<file path="config.mk">
export PLATFORM = ihp-sg13g2
export DESIGN_NAME = fwft_fifo
export DESIGN_NICKNAME = d
export VERILOG_FILES = /design/src/rtl/img_pkg.sv /design/src/rtl/fifo_ram.sv /design/src/rtl/fwft_fifo.sv
export SDC_FILE = /design/constraint.sdc
export NUM_CORES = 1
export LEC_CHECK = 0
export ABC_AREA = 1
export BUFFER_PORTS_ARGS = -buffer_cell sg13g2_buf_2
export CAP_MARGIN = 30
export CORE_MARGIN = 30
export CORE_UTILIZATION = 55
export DETAILED_ROUTE_END_ITERATION = 10
export GPL_ROUTABILITY_DRIVEN = 1
export HOLD_SLACK_MARGIN = 0.15
export PLACE_DENSITY = 0.74
export RECOVER_POWER = 50
export SYNTH_ARGS = -nofsm -noshare
export SYNTH_HDL_FRONTEND = slang
export SYNTH_HIERARCHICAL = 1
export SYNTH_SLANG_ARGS = --single-unit
</file>
<file path="constraint.sdc">
create_clock -name clock -period 2.2 [get_ports clock]
set_input_delay 0.22 -clock clock [delete_from_list [all_inputs] [get_ports clock]]
set_output_delay 0.22 -clock clock [all_outputs]
set_load 0.03 [all_outputs]
</file>
<file path="src/rtl/img_pkg.sv">
// Shared constants for the image pipeline (source -> FIFO -> sobel -> FIFO -> sink).
//   PIX_W  : pixel width in bits
//   IMG_W  : image width in pixels
//   IMG_H  : image height in lines
//   clog2  : ceil(log2(n)) for use in parameter and port-width expressions
package img_pkg;

    localparam int unsigned PIX_W = 8;
    localparam int unsigned IMG_W = 720;
    localparam int unsigned IMG_H = 540;

    function automatic int unsigned clog2(input int unsigned n);
        int unsigned r;
        r = 0;
        for (int i = 0; i < 32; i++) begin
            if ((64'(1) << i) < 64'(n)) begin
                r = i + 1;
            end
        end
        return r;
    endfunction

endpackage

</file>
<file path="src/rtl/fifo_ram.sv">
// Simple dual-port storage for fwft_fifo.
//   clock : write clock
//   we    : write enable, wdata stored at waddr on the rising edge
//   waddr : write address
//   wdata : write data
//   raddr : read address (the FIFO read pointer)
//   rdata : word at raddr; it is captured by the FIFO head register, which
//           acts as this RAM's registered read stage
module fifo_ram #(
    parameter int unsigned DWIDTH = 8,
    parameter int unsigned WORDS  = 15,
    parameter int unsigned AW     = 4
) (
    input  logic              clock,
    input  logic              we,
    input  logic [AW-1:0]     waddr,
    input  logic [DWIDTH-1:0] wdata,
    input  logic [AW-1:0]     raddr,
    output logic [DWIDTH-1:0] rdata
);

    logic [DWIDTH-1:0] mem [WORDS];

    always_ff @(posedge clock) begin
        if (we) begin
            mem[waddr] <= wdata;
        end
    end

    assign rdata = mem[raddr];

endmodule

</file>
<file path="src/rtl/fwft_fifo.sv">
// First-word-fall-through FIFO, single clock.
// Storage is a (DEPTH-1)-word RAM plus a head register that drives dout, so
// total capacity is DEPTH. dout is valid whenever empty=0; a pop (rd_en with
// empty=0) consumes the head in the same cycle.
//   clock, reset        : rising-edge clock, asynchronous active-low reset
//   wr_en, din, full    : write side; write accepted when wr_en & ~full
//   almost_full         : count >= AF_LEVEL
//   rd_en, dout, empty  : read side; pop accepted when rd_en & ~empty
//   count               : words held, 0..DEPTH
//   overflow, underflow : sticky, write-while-full / read-while-empty seen
// All outputs are registered.
module fwft_fifo
    import img_pkg::*;
#(
    parameter int unsigned DWIDTH   = PIX_W,
    parameter int unsigned DEPTH    = 16,
    parameter int unsigned AF_LEVEL = DEPTH - 2
) (
    input  logic                  clock,
    input  logic                  reset,
    input  logic                  wr_en,
    input  logic [DWIDTH-1:0]     din,
    output logic                  full,
    output logic                  almost_full,
    input  logic                  rd_en,
    output logic [DWIDTH-1:0]     dout,
    output logic                  empty,
    output logic [clog2(DEPTH):0] count,
    output logic                  overflow,
    output logic                  underflow
);

    localparam int unsigned RAM_WORDS = DEPTH - 1;
    localparam int unsigned AW        = clog2(RAM_WORDS);
    localparam int unsigned CW        = clog2(DEPTH) + 1;

    logic [CW-1:0]     count_q, count_d;
    logic [AW-1:0]     wr_ptr_q, wr_ptr_d;
    logic [AW-1:0]     rd_ptr_q, rd_ptr_d;
    logic [DWIDTH-1:0] head_q, head_d;
    logic              full_q, empty_q, af_q, ovf_q, unf_q;

    logic              wr_acc, rd_acc, last_one, ram_we;
    logic [DWIDTH-1:0] ram_rdata;

    // RAM pointers wrap modulo DEPTH-1, which need not be a power of two.
    function automatic logic [AW-1:0] ptr_inc(input logic [AW-1:0] p);
        return (p == AW'(RAM_WORDS - 1)) ? '0 : p + 1'b1;
    endfunction

    fifo_ram #(
        .DWIDTH (DWIDTH),
        .WORDS  (RAM_WORDS),
        .AW     (AW)
    ) u_ram (
        .clock (clock),
        .we    (ram_we),
        .waddr (wr_ptr_q),
        .wdata (din),
        .raddr (rd_ptr_q),
        .rdata (ram_rdata)
    );

    assign wr_acc   = wr_en & ~full_q;
    assign rd_acc   = rd_en & ~empty_q;
    assign last_one = (count_q == CW'(1));

    always_comb begin
        head_d   = head_q;
        wr_ptr_d = wr_ptr_q;
        rd_ptr_d = rd_ptr_q;
        ram_we   = 1'b0;
        count_d  = count_q;

        if (wr_acc && (empty_q || (rd_acc && last_one))) begin
            // Head is (or becomes) vacant with the RAM empty: din bypasses.
            head_d = din;
        end else begin
            // RAM holds count-1 words, so with count>=2 its read word is next.
            if (rd_acc && !last_one) begin
                head_d   = ram_rdata;
                rd_ptr_d = ptr_inc(rd_ptr_q);
            end
            if (wr_acc) begin
                ram_we   = 1'b1;
                wr_ptr_d = ptr_inc(wr_ptr_q);
            end
        end

        case ({wr_acc, rd_acc})
            2'b10:   count_d = count_q + 1'b1;
            2'b01:   count_d = count_q - 1'b1;
            default: count_d = count_q;
        endcase
    end

    always_ff @(posedge clock or negedge reset) begin
        if (!reset) begin
            count_q  <= '0;
            wr_ptr_q <= '0;
            rd_ptr_q <= '0;
            head_q   <= '0;
            full_q   <= 1'b0;
            empty_q  <= 1'b1;
            af_q     <= 1'b0;
            ovf_q    <= 1'b0;
            unf_q    <= 1'b0;
        end else begin
            count_q  <= count_d;
            wr_ptr_q <= wr_ptr_d;
            rd_ptr_q <= rd_ptr_d;
            head_q   <= head_d;
            full_q   <= (count_d == CW'(DEPTH));
            empty_q  <= (count_d == '0);
            af_q     <= (count_d >= CW'(AF_LEVEL));
            ovf_q    <= ovf_q | (wr_en & full_q);
            unf_q    <= unf_q | (rd_en & empty_q);
        end
    end

    assign full        = full_q;
    assign almost_full = af_q;
    assign dout        = head_q;
    assign empty       = empty_q;
    assign count       = count_q;
    assign overflow    = ovf_q;
    assign underflow   = unf_q;

endmodule

</file>
== Yosys cells after proc, flatten, opt, wreduce, memory -nomap -nowiden ==
Memories as Yosys holds them, arrays and structs flattened.
Cells that the tools add are included.

* Logic and storage cells: 48
* RAM bits: 120
* Memories: 1
* ROM bits: 0
* Bits of input ports: 12
* Bits in registers: 26
* Latch bits: 0
* Output and inout port bits: 18

* Multiplexer cells: 9
* $add $sub $neg: 4
* Bitwise gates (word level): 9
* Magnitude comparators: 1
* Equal/unequal tests: 6
* Reductions and logical operators: 9
* Divide/modulo/power cells: 0
* Shift-type cells: 0
* $mul: 0

{| class="wikitable"
|+ Memory list
! memory !! words !! width !! rd ports !! clocked after memory_dff !! write ports !! RTL line !! source
|-
| u_ram.mem || 15 || 8 || 1 || 0 || 1 || fifo_ram.sv:22 || <nowiki>logic [DWIDTH-1:0] mem [WORDS];</nowiki>
|}

{| class="wikitable"
|+ Operators by type and width
! operator !! number
|-
| $mux W8 || 2
|-
| $pmux W5 S2 || 1
|-
| $add A4 B1 Y4 const B || 2
|-
| $eq A4 B4 Y1 const B || 2
|-
| $mux W4 || 2
|-
| $add A5 B1 Y5 const B || 1
|-
| $eq A5 B1 Y1 const B || 1
|-
| $eq A5 B5 Y1 const B || 1
|-
| $ge A5 B4 Y1 const B || 1
|-
| $logic_not A5 Y1 || 1
|-
| $sub A5 B1 Y5 const B || 1
|-
| $and A1 B1 Y1 || 4
|-
| $mux W1 || 4
|-
| $reduce_and A2 Y1 || 2
|-
| $logic_and A1 B1 Y1 || 3
|-
| $not A1 Y1 || 3
|-
| $eq A2 B1 Y1 const B || 1
|-
| $eq A2 B2 Y1 const B || 1
|-
| $or A1 B1 Y1 || 2
|-
| $reduce_bool A2 Y1 || 1
|-
| $logic_not A1 Y1 || 1
|-
| $logic_or A1 B1 Y1 || 1
|}

== Logic depth before layout (Yosys ltp) ==
Gate-level depths: netlist of the first run.

* Word-level depth: 8
* Mapped depth: 12
* Mapped depth without buffers: 11

== Cells and area by module ==
The synthesis of the first run kept the hierarchy.

{| class="wikitable"
|+ By module, submodules not included
! module !! times used !! sequential area each (µm²) !! cells an instance !! area an instance (µm²)
|-
| fifo_ram || 1 || 5878.7 || 716 || 10942.6
|-
| fwft_fifo || 1 || 1273.7 || 181 || 2540.2
|}

== Worst setup path before layout of the first run ==
No wires, ideal clock.

* Path type: register to register
* Start: register count_q[1] (netlist: count[1])
* End: memory u_ram.mem[2][6]
* Arrival time: 1.334 ns
* Data required time: 2.073 ns
* Slack: 0.739 ns
* Stages on the path, launching flop included: 13
* Buffers on the path: 2
* Clock period less this slack: 1.461 ns
* Setup time: 0.127 ns
* Cell sequence: dfrbpq_1 > nor2_2 > nand2_2 > nor2_2 > a21oi_2 > nand2_1 > inv_1 > nand3_1 > nand2b_1 > buf_4 > buf_8 > nand2_1 > o21ai_1

* Longest elaborated chain between the ends: 7

{| class="wikitable"
|+ Ends and longest elaborated chain
! what !! RTL line !! source
|-
| start, declared || fwft_fifo.sv:37 || <nowiki>logic [CW-1:0] count_q, count_d;</nowiki>
|-
| start signal, assigned || fwft_fifo.sv:109 || <nowiki>count_q <= count_d;</nowiki>
|-
| $eq A5 B1 Y1 || fwft_fifo.sv:66 || <nowiki>assign last_one = (count_q == CW'(1));</nowiki>
|-
| $logic_and A1 B1 Y1 || fwft_fifo.sv:75 || <nowiki>if (wr_acc && (empty_q || (rd_acc && last_one))) begin</nowiki>
|-
| $logic_or A1 B1 Y1 || fwft_fifo.sv:75 ||
|-
| $logic_and A1 B1 Y1 || fwft_fifo.sv:75 ||
|-
| $mux W1 || fwft_fifo.sv:75 ||
|-
| via ram_we || fwft_fifo.sv:43 || <nowiki>logic wr_acc, rd_acc, last_one, ram_we;</nowiki>
|-
| $mux W1 || fifo_ram.sv:25 || <nowiki>if (we) begin</nowiki>
|-
| $mux W1 (implied by the code) || fifo_ram.sv:26 || <nowiki>mem[waddr] <= wdata;</nowiki>
|-
| end, declared || fifo_ram.sv:22 ||
|}

The timed path passes the listed nets, and every way through them passes these cells.

== Final worst setup path of the first run ==
* Start: register count_q[1] (netlist: count[1])
* End: memory u_ram.mem[10][5]

Same word-level chain as after synthesis.

==> results.cfg, run 1 <==
[power]
p_switching_mw = 3.35
p_per_area_mw_per_mm2 = 732
peakVddDrop_mv = 6.30
power_frac_comb = 0.261
switching_share = 0.281
p_seq_frac = 0.477
p_total_mw = 11.9
internal-power_mw = 8.57
power.leakage_nw = 590
power_frac_clock = 0.263

[route]
route.vias.total = 6459
wl_metal3_mm = 11.1
routedWlPerCell_um = 22.8
vias_per_cell = 5.61
drt_wl_total_mm = 26.3
ant_nets = 0
drt_iter0_drc = 351
wirelength_metal2_mm = 14.1
drcViolationCount = 0
route.metal4.wl_mm = 1.09
firstDrtPassIters = 4

[synth]
ys_seq_area_frac = 0.530
netlist_instances = 897
ys_seq_elements = 146
syn_area_per_cell_sq_um = 15.0
synth_cell_types = 25
yosysWarnings = 4
netlist_area_sq_mm = 0.0135

[die]
rows = 41
core_sq_mm = 0.0242
taps = 0
initial_core_util = 0.558
num_io_pins = 30
dieArea_sq_mm = 0.0469
die_y_um = 217
die_w_um = 217

[timing]
rsz0062_at_grt = no
final.period_utilization = 0.843
finalSetupViolCount = 0
hold_viol_final = 0
min_period_ps = 1860
fin_skew_ps = 3.74
fmax_ghz = 0.539
tightest_slew_ps = 378
drv_fanout = 1
fin_tns_setup_ps = 0
slew_headroom = 0.849
drv_slew = 0
layout_setup_ws_ps = 345

[hold_path]
hold_path_class = flip-flop to flip-flop
worstHoldStart = underflow
holdPathStages = 1
holdPathEnd = underflow

[setup_path]
critPathMaxFanout = 8
path_class = flip-flop to flip-flop
timing.rr.end = u_ram/mem[10][5]
critPathBufInv = 2
rrSetupSlack_ps = 340
r2r_start = count[1]
crit_path_end_kind = flip-flop
cpMostUsedCell = nor2_1
cp_cell_sequence = nor2_1, nand2_2, nor2_1, a21oi_1, nand2_1, inv_1, nand3_1, nor2b_1, buf_1, nor2_1, a21oi_1
reg2regPathDepth = 11
worstPathRequired_ps = 2440
critPathSlowestCell = nor2b_1
start_kind = flip-flop
cp-startpoint = count[1]
crit_family = simple AND/OR/NAND/NOR gates
max_stage_delay_ps = 280
arrival_ps = 2100

[final_layout]
drive_above_1_share = 0.0738
regArea_sq_mm = 0.00715
fillCellCount = 1199
multiInputGateArea_sq_mm = 0.00539
fin_cells = 1152
insertedDiodeCount = 0
final_area_sq_mm = 0.0163
final_nets = 1152
area_delta_synth_final_pct = 20.8

[global_routing]
grt_max_degree = 17
antenna_found_initial = 0
grt.total_usage = 0.0751
globalRouteOverflowTotal = 0
first_global_vias = 6466
grt_pass1_wl_mm = 41.7

[run_status]
outcome = complete, but fails checks
violations = max-fanout violations

[clocking]
clock_latency_ps = 370
cts_buffers = 49
htreeDepth = 5
root_buffer = buf_8
cts_num_sinks = 146
post-cts-setup-buffer-count = 0
clk_path_buf_depth = 3
cts_tree = built
cts.reportedPaths.clkPinSlew_ps = 30
cts_resized = 0

[placed_design]
place_inst = 1078
io_buffers = 29
place_area_sq_mm = 0.0146
place_congestion = 0.463
dp_hpwl_mm = 19.4
place_ws_ps = 491

[flow_run]
cap_violations = 0
## what timing repair did
item                                    in CTS  in global routing
hold buffers                                11                  0
endpoints found under the setup margin       0                  0
hold endpoints to repair                    28                  0
## synth_stat cells, drive strengths merged
master | number | area, sq um
a21o | 2 | 25.4
a21oi | 51 | 479
and3 | 2 | 25.4
buf | 49 | 586
dfrbpq | 146 | 7150
inv | 50 | 292
nand2 | 279 | 2090
nand2b | 41 | 372
nand3 | 79 | 717
nand3b | 1 | 12.7
nor2 | 67 | 533
nor2b | 12 | 109
nor3 | 5 | 59.9
o21ai | 111 | 1010
tiehi | 1 | 7.26
xnor2 | 1 | 14.5
## metal layers
metal / up-vias / global-route usage / part of all wire
Metal5: - / 0 / 0.00099
Metal2: 2914 / 0.193 / 0.54
Metal1: 3386 / - / -
Metal3: 157 / 0.115 / 0.42
Metal4: 2 / 0.00119 / 0.041
## layout make-up
class,instances,share of cell area
Clock buffer,49,0.0924
Inverter,50,0.0179
Timing Repair Buffer,122,0.0614
Multi-Input combinational cell,651,0.331
Clock inverter,14,0.00468
Tie cell,120,0.0535
Sequential cell,146,0.439
## cell usage in the layout, fill, tap and decap left out, drive strengths merged
cell type    Yosys  routed
buf             49     160
and3             2       2
nand2b          41      41
tiehi            1     120
nor2            67      67
dfrbpq         146     146
xnor2            1       1
nor2b           12      12
nand3           79      79
nand2          279     279
inv             50      64
nor3             5       5
nand3b           1       1
dlygate4sd3      0      11
a21oi           51      51
a21o             2       2
o21ai          111     111
## through the flow
step	utilization	hold slack, ps
3_3_place_gp	0.605	275
3_5_place_dp	0.605	276
2_1_floorplan	-	265
4_1_cts	0.677	284
6_report	0.674	281
5_1_grt	0.674	291
## worst register-to-register path, stage delays in order (launching register included)
cell and delay [ps]:
dfrbpq_1 260, nor2_1 70, nand2_2 40, nor2_1 50
a21oi_1 110, nand2_1 150, inv_1 190, nand3_1 260
nor2b_1 280, buf_1 200, nor2_1 70, a21oi_1 60
## worst max-delay path by stage
| stage | slack (ps) | to | depth (start not counted) |
|---|---|---|---|
| finish | 340 | u_ram/mem[10][5] | 11 |
| global route | 190 | u_ram/mem[10][2] | 11 |
| CTS | 440 | u_ram/mem[10][2] | 11 |
| detailed placement | 490 | u_ram/mem[10][5] | 11 |
| global placement | 560 | u_ram/mem[10][2] | 11 |
| floorplan | 740 | u_ram/mem[2][6] | 12 |
## power by group through the flow
stage | clock network (mW) | registers [mW] | logic, mW
after floorplan | 0 | 5.69 | 2.23
after global placement | 0 | 5.68 | 3.02
after detailed placement | 0 | 5.71 | 3.09
after CTS | 3.14 | 5.69 | 3.14
after global routing | 3.29 | 5.77 | 3.52
final | 3.13 | 5.68 | 3.10
## kinds of logic after synthesis
kind of cell,after synthesis,share of synthesized area
and+or+nand+nor,486,0.291
AOI/OAI and AO/OA,164,0.112
DFF,146,0.530
buffers and inverters,99,0.0651
xor gates and xnor gates,1,0.00108
other,1,0.000538
## flip-flops by register name, summed over array words and instances (netlist names)
name	count
dout	8
u_ram/mem	120
rd_ptr_q	4
empty	1
full	1
count	5
almost_full	1
overflow	1
underflow	1
wr_ptr_q	4
No activity file was read; power rests on OpenSTA's default activity.
==> run 2: changes to the inputs <==
==> constraint.sdc (replaced) <==
create_clock -name clock -period 1.9 [get_ports clock]
set_input_delay 0.19 -clock clock [delete_from_list [all_inputs] [get_ports clock]]
set_output_delay 0.19 -clock clock [all_outputs]
set_load 0.03 [all_outputs]
==> run 2 against run 1 <==
Against the previous run:
- the flow still finishes with violations (max-fanout violations)
- critical path type unchanged
- clock skew up 2.9 ps
- non-clock buffer count up 3
- design area up 0.45%
==> results.cfg, run 2 (synthesized netlist as in run 1, its figures left out) <==
[clocking]
clk_path_buf_depth = 3
cts_tree = built
clock_latency_ps = 370
cts_buffers = 49
cts.reportedPaths.clkPinSlew_ps = 30
cts_num_sinks = 146
htreeDepth = 5
cts_resized = 0
root_buffer = buf_8

[timing]
slew_headroom = 0.868
tightest_slew_ps = 331
hold_viol_final = 0
finalSetupViolCount = 0
fin_tns_setup_ps = 0
drv_slew = 0
fin_skew_ps = 6.63
rsz0062_at_grt = no
final.period_utilization = 0.939
drv_fanout = 1
min_period_ps = 1780
fmax_ghz = 0.560

[setup_path]
critPathBufInv = 3
r2r_start = rd_ptr_q[0]
max_stage_delay_ps = 380
timing.rr.end = dout[1]
reg2regPathDepth = 12
worstPathRequired_ps = 2150
cp-endpoint = dout[1]
critPathMaxFanout = 8
path_class = flip-flop to flip-flop
rrSetupSlack_ps = 120
cp-startpoint = rd_ptr_q[0]
start_kind = flip-flop
cp.depth = 12
cp_cell_sequence = inv_2, buf_1, nand2_1, nand3_1, nand2_1, nand2_1, nand3_1, nand2_1, nor2b_1, a21oi_1, dlygate4sd3_1, nand2_1
crit_family = buffers and inverters
crit_path_end_kind = flip-flop
arrival_ps = 2040
cpMostUsedCell = nand2_1
critPathSlowestCell = dlygate4sd3_1

[global_routing]
grt.total_usage = 0.0722
grt_pass1_wl_mm = 40.0
antenna_found_initial = 0
globalRouteOverflowTotal = 0
grt_max_degree = 17
first_global_vias = 6242

[final_layout]
final_cell_mix = nand2_1 (265), dfrbpq_1 (146), tiehi (120)
largest_register_ffs = 120
drive_above_1_share = 0.0848
area_delta_synth_final_pct = 21.3
fillCellCount = 1206
final_nets = 1155
final_util = 0.677
mostFrequentLayoutCell = nand2_1
top_register = u_ram/mem
insertedDiodeCount = 0

[die]
die_y_um = 217
rows = 41
die_w_um = 217
core_sq_mm = 0.0242
dieArea_sq_mm = 0.0469
num_io_pins = 30
initial_core_util = 0.558
taps = 0

[route]
drcViolationCount = 0
drt_iter0_drc = 295
routedWlPerCell_um = 22.2
firstDrtPassIters = 5
drt_wl_total_mm = 25.6
ant_nets = 0
vias_per_cell = 5.44
route.vias.total = 6282

[run_status]
outcome = complete, but fails checks
violations = max-fanout violations

[power]
p_seq_frac = 0.477
p_switching_mw = 3.84
power_frac_comb = 0.261
p_total_mw = 13.8
internal-power_mw = 9.95
p_per_area_mw_per_mm2 = 843
peakVddDrop_mv = 13.0
power.leakage_nw = 585
power_frac_clock = 0.262
switching_share = 0.278

[hold_path]
worstHoldStart = overflow
hold_path_class = flip-flop to flip-flop
holdPathStages = 1

[flow_run]
cap_violations = 0

[placed_design]
place_congestion = 0.471
io_buffers = 29
dp_hpwl_mm = 18.6
==> run 2: per-stage QoR <==
stage / cells / setup slack [ps] / hold WS (ps) / instance area [sq um]
2_1_floorplan: 1016 / 439 / 265 / 14300
3_3_place_gp: 1080 / 301 / 275 / 14600
3_5_place_dp: 1080 / 270 / 276 / 14600
4_1_cts: 1155 / 154 / 284 / 16400
5_1_grt: 1155 / 6.14 / 299 / 16400
6_report: 1155 / 116 / 285 / 16400
==> run 2: routing by layer <==
metal	vias up	track usage	routed length (um)
Metal5	-	0	0
Metal2	2735	0.181	13700
Metal3	165	0.112	10800
Metal1	3382	-	-
Metal4	0	0.00294	1140
==> run 2: power by group through the flow <==
stage	combinational (mW)	clock (mW)	sequential [mW]
2_1_floorplan	2.59	0	6.59
3_3_place_gp	3.52	0	6.59
3_5_place_dp	3.58	0	6.60
4_1_cts	3.64	3.63	6.58
5_1_grt	4.07	3.80	6.68
6_report	3.60	3.61	6.58
==> run 2: worst register-to-register path, stage delays in order, from the launching register on <==
cell and delay, ps:
dfrbpq_1 280, inv_2 160, buf_1 230, nand2_1 110, nand3_1 60, nand2_1 80, nand2_1 60, nand3_1 80
nand2_1 60, nor2b_1 100, a21oi_1 40, dlygate4sd3_1 380, nand2_1 30
==> run 2: layout make-up <==
cell class              instances  area, sq um  area share
flip-flops and latches        146         7150       0.437
inverters                      50          292      0.0179
tie cells                     120          871      0.0532
clock inverters                14         76.2     0.00466
multi-input cells             651         5420       0.332
repair buffers                125         1040      0.0635
clock buffers                  49         1500      0.0920
==> run 2: what timing repair did <==
item	in CTS	in global routing
hold endpoints to repair	26	0
setup buffers	0	0
hold buffers	12	0
==> run 2: worst min path at each step <==
stage                      end  slack, ps
6_report              overflow        280
2_1_floorplan  u_ram/mem[2][5]        260
3_5_place_dp          overflow        280
4_1_cts               overflow        280
5_1_grt        u_ram/mem[5][6]        300
3_3_place_gp   u_ram/mem[1][1]        280
